[src/rtl/equeue_generic.sv]
// equeue_generic: age-ordered issue queue with CDB capture, collapsing compaction and flush.
// Optional EQUEUE_CDB_BYPASS_EN captures a same-cycle CDB broadcast into a dispatched operand.
module equeue_generic #(
  parameter int DEPTH  = 4,
  parameter int TAG_W  = 6,
  parameter int DATA_W = 32,
  parameter int CNT_W  = 3
) (
  input  logic              clk,
  input  logic              reset_n,
  input  logic              flush,
  input  logic [TAG_W-1:0]  dispatch_rdtag,
  input  logic [TAG_W-1:0]  dispatch_rstag,
  input  logic [TAG_W-1:0]  dispatch_rttag,
  input  logic [DATA_W-1:0] dispatch_rsdata,
  input  logic [DATA_W-1:0] dispatch_rtdata,
  input  logic              dispatch_rsvalid,
  input  logic              dispatch_rtvalid,
  input  logic              dispatch_en,
  output logic              dispatch_ready,
  input  logic [TAG_W-1:0]  cdb_tag,
  input  logic [DATA_W-1:0] cdb_data,
  input  logic              cdb_valid,
  output logic [TAG_W-1:0]  issue_rdtag,
  output logic [DATA_W-1:0] issue_rsdata,
  output logic [DATA_W-1:0] issue_rtdata,
  output logic              issue_ready,
  input  logic              issue_done,
  output logic [CNT_W-1:0]  occupancy
);
  localparam int IW = $clog2(DEPTH);
  typedef struct packed {
    logic              v;
    logic              rsv;
    logic              rtv;
    logic [TAG_W-1:0]  rd;
    logic [TAG_W-1:0]  rs;
    logic [TAG_W-1:0]  rt;
    logic [DATA_W-1:0] rsd;
    logic [DATA_W-1:0] rtd;
  } ent_t;
  ent_t q [DEPTH];
  ent_t up [DEPTH+1];
  ent_t nxt [DEPTH];
  ent_t din;
  logic [CNT_W-1:0] occ, wr_idx;
  logic [IW-1:0] sel;
  logic found, pop, push, byp_rs, byp_rt;
  always_comb begin
    sel = '0;
    found = 1'b0;
    for (int i = DEPTH - 1; i >= 0; i--)
      if (q[i].v && q[i].rsv && q[i].rtv) begin
        sel = IW'(i);
        found = 1'b1;
      end
  end
  assign issue_ready    = found & ~flush;
  assign pop            = issue_ready & issue_done;
  assign dispatch_ready = ~flush & ((occ < CNT_W'(DEPTH)) | pop);
  assign push           = dispatch_en & dispatch_ready;
  assign wr_idx         = occ - CNT_W'(pop);
  assign occupancy      = occ;
  assign issue_rdtag    = q[sel].rd;
  assign issue_rsdata   = q[sel].rsd;
  assign issue_rtdata   = q[sel].rtd;
`ifdef EQUEUE_CDB_BYPASS_EN
  assign byp_rs = cdb_valid & ~dispatch_rsvalid & (dispatch_rstag == cdb_tag);
  assign byp_rt = cdb_valid & ~dispatch_rtvalid & (dispatch_rttag == cdb_tag);
`else
  assign byp_rs = 1'b0;
  assign byp_rt = 1'b0;
`endif
  always_comb begin
    din.v   = 1'b1;
    din.rsv = dispatch_rsvalid | byp_rs;
    din.rtv = dispatch_rtvalid | byp_rt;
    din.rd  = dispatch_rdtag;
    din.rs  = dispatch_rstag;
    din.rt  = dispatch_rttag;
    din.rsd = byp_rs ? cdb_data : dispatch_rsdata;
    din.rtd = byp_rt ? cdb_data : dispatch_rtdata;
  end
  // CDB capture happens before the shift so moving entries still wake up
  always_comb begin
    up[DEPTH] = '0;
    for (int i = 0; i < DEPTH; i++) begin
      up[i] = q[i];
      if (cdb_valid && q[i].v && !q[i].rsv && q[i].rs == cdb_tag) begin
        up[i].rsv = 1'b1;
        up[i].rsd = cdb_data;
      end
      if (cdb_valid && q[i].v && !q[i].rtv && q[i].rt == cdb_tag) begin
        up[i].rtv = 1'b1;
        up[i].rtd = cdb_data;
      end
    end
  end
  always_comb begin
    for (int i = 0; i < DEPTH; i++) begin
      nxt[i] = (pop && i >= int'(sel)) ? up[i+1] : up[i];
      if (push && wr_idx == CNT_W'(i)) nxt[i] = din;
      if (flush) nxt[i].v = 1'b0;
    end
  end
  always_ff @(posedge clk or negedge reset_n)
    if (!reset_n) begin
      occ <= '0;
      q   <= '{default: '0};
    end else begin
      occ <= flush ? '0 : occ + CNT_W'(push) - CNT_W'(pop);
      q   <= nxt;
    end
endmodule

[config.mk]
export PLATFORM = asap7
export DESIGN_NAME = equeue_generic
export DESIGN_NICKNAME = d
export VERILOG_FILES = /design/src/rtl/equeue_generic.sv
export SDC_FILE = /design/constraint.sdc
export NUM_CORES = 1
export LEC_CHECK = 0
export ABC_AREA = 1
export BUFFER_PORTS_ARGS = -buffer_cell BUFx3_ASAP7_75t_R
export CORE_MARGIN = 1
export CORE_UTILIZATION = 33
export CORNER = BC
export DETAILED_ROUTE_END_ITERATION = 8
export SKIP_LAST_GASP = 1
export SLEW_MARGIN = 20
export SYNTH_ARGS = -nofsm -noshare
export SYNTH_HDL_FRONTEND = slang
export SYNTH_SLANG_ARGS = --single-unit
[constraint.sdc]
# times in ps, capacitances in fF
create_clock -name clk -period 330 [get_ports clk]
set_clock_uncertainty 20 [all_clocks]
set_input_delay 66 -clock clk [delete_from_list [all_inputs] [get_ports clk]]
set_output_delay 66 -clock clk [all_outputs]
set_load 5 [all_outputs]
==> qor.yml, run 1 <==
run_status: "complete, but fails checks"
violations: "negative setup slack"
power_frac_seq_pct: 27.8
min_path_cells: 4
routedWlPerCell_um: 2.72
clkLatencyLatePin_ps: 74
grt_first_pass_wirelength_um: 17600
place.port_buffers: 202
routed-via-count: 33184
detail_route.wirelength.m2_um: 4700
critPathLaunchType: "flip-flop"
numCtsBuffers: 22
grt_max_degree: 85
max_fo_critical_path: 14
timing.hold.worst.start: "dispatch_rsdata[21]"
globalplace.congestion: 0.574
finalCriticalPeriod_ps: 395
synthArstFlopShare_pct: 100
path_common_cell: "NAND2x1"
critPathSlowestCell: "DFFASRHQNx1"
p_total_uw: 11000
timing_worst_setup_path_type: "reg -> out"
cts.path.max_buffers: 3
share_of_total_power_in_combinational_logic_pct: 59.3
detail_route.drc_violations: 0
synth.avg_cell_area_sq_um: 0.123
antenna_violating_nets_post_route: 0
synth_sequential_area_ratio_pct: 31.1
reg2reg_depth: 15
worst_pin_slew_ps: 253
power.share.switching_pct: 44.7
synth_area_sq_um: 419
power.leakage_uw: 0.306
crit_path_max_cell_delay_ps: 45
clock_sinks: 343
layout-area-overhead-vs-synth_pct: 21.7
vdd_ir_drop_max_uv: 7060
detailroute.wirelength.m3_um: 6350
clk_pin_slew_worst_paths_ps: 14
arrival_ps: 309
finalMaxSlewViolations: 0
first_global_vias: 29117
synthDominantAreaCellType: "DFFASRHQNx1"
fill_cells: 6538
place_hpwl_um: 8970
ys_seq_elements: 343
yosys_most_used_dff: "DFFASRHQNx1"
globalRouteTotalUtil_pct: 10.1
layout_setup_ws_ps: -64.5
detail_route.first_pass.iterations: 4
grt_setup_unrepaired: "true"
post_route_clock_period_utilization_pct: 120
ctsHtreeMaxLevel: 1
synth.top_cell.area_share_pct: 31.1
power_density_nw_per_um2: 21500
m4_wirelength_um: 1150
timing.critical_path.cells: "NOR2x1 > NAND2x1 > NAND2x1 > NAND2x1 > NAND2x2 > BUFx16f > BUFx12f > AO21x1 > AO21x1 > OAI21x1 > BUFx3"
yosysWarnings: 1
cp.required_ps: 244
vertical_die_dimension_um: 37.6
pwr-share-clk_pct: 12.8
intPower_uw: 6050
worst_r2r_startpoint: "q[84]$_DFFE_PN0P_"
number_of_placement_rows: 131
switchingPower_uw: 4900
ys_top_cells_by_area: "DFFASRHQNx1 31%, NAND2x1 13%, OAI21x1 13%"
cts-root-buf: "BUFx8"
start_util_pct: 33.3
detailed_route_iter0_violations: 427
timing.critical_path.from: "q[169]$_DFFE_PN0P_"
synth_instances: 3397
cts_tree: "built"
drive_above_1_share_pct: 24.2
hold_violations: 0
nets: 4350
antennaDiodeCount: 0
timing.max_cap.violations: 0
worst_hold_path_type: "in -> reg"
dieWidth_um: 37.6
core_area_sq_um: 1260
peak_freq_mhz: 2530
ios: 203
drt_wl_total_um: 12400
type_of_destination_of_the_critical_path: "output pin"
placement.setup.worst_slack_ps: 1.57
post_drt_via_cell_ratio: 7.27
post_synth_num_cell_types: 32
die_area_sq_um: 1420
globalRouteOverflowTotal: 0
slew_headroom_pct: 21.0
timing.final.setup_violations: 81
## synthesized netlist by cell type (23+ instances only)
library cell  number
AO21x1           290
OA21x2            65
NAND2x1          626
AOI21x1          156
XOR2x2            41
NAND2x2           23
DFFASRHQNx1      343
OAI21x1          449
BUFx2            225
NOR2x1           480
OA211x2           32
NAND3x1          199
INVx1            362
## metrics by stage
step | setup TNS (ps) | hold WS [ps] | std cells | utilization, % | instance area [sq um]
final | -4224 | 5.07 | 4564 | 40.5 | 510
after global routing | -5616 | 0.172 | 4564 | 40.5 | 510
after CTS | -4431 | 0.0168 | 4507 | 39.5 | 497
after detailed placement | 0 | 18.2 | 4236 | 37.2 | 468
after global placement | 0 | 17.9 | 4236 | 37.2 | 468
after floorplan | 0 | 16.9 | 3739 | - | 434
## sequential cells by signal (all words and copies together) (netlist names)
signal / cells
occupancy: 3
q: 340
## metal layers
metal	share of wire (%)	GRT usage, %	up-vias
M2	38	24.2	19009
M3	51	21.8	1855
M7	0	0	-
M5	1.7	1.09	0
M1	-	-	12145
M4	9.3	1.95	175
M6	0	0	0
## path summary, 6_finish.rpt
kind / slack (ps) / endpoint
max: -65 / issue_rsdata[23]
min: 5 / q[53]$_DFF_PN0_
max reg2reg: -11 / q[295]$_DFFE_PN0P_
min reg2reg: 18 / q[78]$_DFFE_PN0P_
max in group asynchronous: 116 / q[91]$_DFF_PN0_
min in group asynchronous: 10 / q[50]$_DFF_PN0_
## cells by family after synthesis
family / after synthesis / share of synthesized area, %
adders and majority gates: 1 / 0.0488
other: 1 / 0.0104
and+or+nand+nor: 1386 / 32.9
AOI/OAI and AO/OA: 993 / 25.4
xor gates and xnor gates: 52 / 1.99
buffers and inverters: 621 / 8.53
DFF: 343 / 31.1
## power by group through the flow
stage / clock network [uW] / registers (uW) / logic [uW]
after floorplan: 0 / 3020 / 5020
after global placement: 0 / 3080 / 6130
after detailed placement: 0 / 3080 / 6150
after CTS: 1410 / 3050 / 6290
after global routing: 1460 / 3080 / 6780
final: 1410 / 3050 / 6500
## cells in the final DEF, fill, tap and decap left out, drive strengths merged
master     count
AND2          12
AND3          14
AND4           4
AO21         290
AO32           1
AOI21        156
BUF          747
CKINVDC        1
DFFASRHQN    343
FA             1
INV          370
NAND2        649
NAND3        199
NOR2         485
NOR3           5
OA21          65
OA211         32
OAI21        449
OR2           14
OR3            2
OR5            2
TIEHI        343
XNOR2         11
XOR2          41
## timing repair
item / in CTS / in global routing
hold endpoints to repair: 228 / 10
setup buffers: 10 / 44
hold buffers: 211 / 3
pin swaps: 3 / 59
resized for setup: 37 / 134
setup endpoints to repair: 71 / 231
cloned: 11 / 12
## layout make-up
class	instances	area, sq um	share of cell area, %
repair buffers	713	72.7	14.3
multi-input cells	2432	256	50.3
clock inverters	5	0.656	0.129
repair inverters	1	0.0875	0.0172
flip-flops and latches	343	130	25.5
inverters	365	16.2	3.19
clock buffers	34	9.00	1.77
well taps	328	9.56	1.88
tie cells	343	15.0	2.94
## worst max-delay path: cells and delay by family, from the launching register on
| kind | cells | cell delay [ps] |
|---|---|---|
| buffers and inverters | 3 | 65 |
| and+or+nand+nor | 5 | 63 |
| DFF | 1 | 44 |
| AOI/OAI and AO/OA | 3 | 44 |
No activity file was read; power rests on OpenSTA's default activity.
==> inputs of run 2 (changes only) <==
--- a/config.mk
+++ b/config.mk
@@ -7,6 +7,7 @@
 export LEC_CHECK = 0
 export ABC_AREA = 1
 export BUFFER_PORTS_ARGS = -buffer_cell BUFx3_ASAP7_75t_R
+export CORE_ASPECT_RATIO = 0.5
 export CORE_MARGIN = 1
 export CORE_UTILIZATION = 33
 export CORNER = BC
==> run 2 against run 1 <==
Against the previous run:
- the run still ends with negative setup slack unresolved
- largest power group unchanged
- first-iteration DRC count grew 38%
- clock power grew 11%
- utilization grew 0.50 points
- cell area grew 0.55%
==> qor.yml, run 2 (synthesis gave the netlist of run 1 again) <==
run_status: "complete, but fails checks"
violations: "negative setup slack"
clock_sinks: 343
arrival_ps: 306
max_fo_critical_path: 19
min_path_cells: 4
numCtsBuffers: 20
cts-root-buf: "BUFx16f"
ctsHtreeMaxLevel: 1
antenna_violating_nets_post_route: 0
share_of_total_power_in_combinational_logic_pct: 58.7
worst_hold_path_type: "in -> reg"
detail_route.drc_violations: 0
vertical_die_dimension_um: 27.2
r2r-end: "q[266]$_DFFE_PN0P_"
first_global_vias: 30141
switchingPower_uw: 4860
power.leakage_uw: 0.318
layout.cells.most_common_list: "599 x NAND2x1, 477 x NOR2x1, 449 x OAI21x1"
layout-area-overhead-vs-synth_pct: 22.4
drive_above_1_share_pct: 23.9
registers.top_by_ff_count: "q"
fin_setup_tns_ps: -4839
multi_input_area_sq_um: 255
path_common_cell: "NAND2x1"
pwr-share-clk_pct: 14.0
reg2reg_depth: 15
drt_wl_total_um: 11900
place_hpwl_um: 8740
start_util_pct: 33.5
crit_path_max_cell_delay_ps: 46
globalRouteTotalUtil_pct: 9.62
place.port_buffers: 202
slew_headroom_pct: 0.132
mostFrequentLayoutCell: "NAND2x1"
power_frac_seq_pct: 27.3
p_total_uw: 11200
timing.max_cap.violations: 0
worst_pin_slew_ps: 320
core_area_sq_um: 1250
critPathSlowestCell: "DFFASRHQNx1"
routedWlPerCell_um: 2.63
finalMaxSlewViolations: 0
seq_area_sq_um: 130
ios: 203
grt_setup_unrepaired: "true"
largest_register_ffs: 340
power.share.switching_pct: 43.5
hold_violations: 0
timing_worst_setup_path_type: "reg -> out"
timing.critical_path.cells: "NOR2x1 > NAND2x1 > NAND2x1 > NAND2x1 > NAND2x2 > BUFx6f > INVx5 > BUFx12f > NAND2x1 > OA211x2 > AO21x1 > BUFx3"
clkLatencyLatePin_ps: 67
min_delay_worst_endpoint: "q[35]$_DFF_PN0_"
number_of_placement_rows: 92
layout_setup_ws_ps: -62.2
globalRouteOverflowTotal: 0
nets: 4369
finalCriticalPeriod_ps: 392
intPower_uw: 6310
type_of_destination_of_the_critical_path: "output pin"
peak_freq_mhz: 2550
die_area_sq_um: 1420
grt_first_pass_wirelength_um: 17100
antennaDiodeCount: 0
timing.final.setup_violations: 180
detailed_route_iter0_violations: 588
clk_pin_slew_worst_paths_ps: 16
cts.path.max_buffers: 3
cp.required_ps: 244
globalplace.congestion: 0.590
vdd_ir_drop_max_uv: 7450
cts_tree: "built"
routed-via-count: 33084
post_route_clock_period_utilization_pct: 119
post_drt_via_cell_ratio: 7.30
dieWidth_um: 52.4
power_density_nw_per_um2: 21800
worst_r2r_startpoint: "q[83]$_DFF_PN0_"
regToRegSetupSlack_ps: -26
detail_route.first_pass.iterations: 4
timing.hold.worst.start: "dispatch_rsdata[3]"
critPathLaunchType: "flip-flop"
fill_cells: 6143
grt_max_degree: 67
## run 2: stage by stage
step / area, sq um / instances / setup slack (ps) / utilization [%] / hold slack [ps]
after global routing: 512 / 4529 / -73.4 / 41.0 / -0.0121
final: 512 / 4529 / -62.2 / 41.0 / 4.61
after floorplan: 434 / 3739 / 6.04 / - / 16.9
after global placement: 466 / 4184 / 8.85 / 37.3 / 18.1
after CTS: 495 / 4420 / -59.9 / 39.6 / 0.00976
after detailed placement: 466 / 4184 / 6.45 / 37.3 / 18.3
## run 2: per-layer routing
layer	up-vias	GRT usage, %	routed length (um)
M5	0	1.55	321
M3	1830	22.7	6560
M2	18778	20.6	4060
M4	299	1.26	968
M7	-	0	0
M1	12177	-	-
M6	0	0	0
## run 2: worst max path at each step
stage                        from          endpoint  slack, ps  cells past startpoint
2_1_floorplan  q[169]$_DFFE_PN0P_  issue_rtdata[10]          6                     10
3_3_place_gp      q[83]$_DFF_PN0_   issue_rtdata[1]          9                     10
3_5_place_dp      q[83]$_DFF_PN0_   issue_rtdata[0]          6                     10
4_1_cts           q[83]$_DFF_PN0_   issue_rtdata[0]        -60                     10
5_1_grt        q[169]$_DFFE_PN0P_  issue_rtdata[15]        -73                     12
6_report       q[169]$_DFFE_PN0P_  issue_rtdata[14]        -62                     12
## run 2: power by group through the flow
stage,Sequential [uW],Clock [uW],Combinational (uW)
floorplan,3020,0,5020
global route,3090,1620,6820
detailed placement,3090,0,6160
finish,3050,1560,6560
global placement,3090,0,6130
CTS,3050,1570,6340
## run 2: critical path: cells and delay by family (launching register included)
kind | cells | cell delay [ps]
AO/OA/AOI/OAI | 2 | 42
buffers and inverters | 4 | 62
flip-flops | 1 | 46
AND/OR/NAND/NOR | 6 | 72
## run 2: final cells by class
type                       count  area share (%)
clock inverter                 2          0.0341
multi-input combinational   2432            49.8
inverter                     365            3.16
sequential                   343            25.4
tap                          278            1.58
timing repair inverter         1          0.0228
timing repair buffer         734            15.1
tie                          343            2.93
clock buffer                  31            2.07
## run 2: what timing repair did
item                                    4_1_cts  5_1_grt
setup buffers                                24       93
hold buffers                                174        3
endpoints found under the setup margin       71      223
gates resized for setup                      54      142
pin swaps                                     7       29
hold endpoints to repair                    268        3
cloned                                        6       19
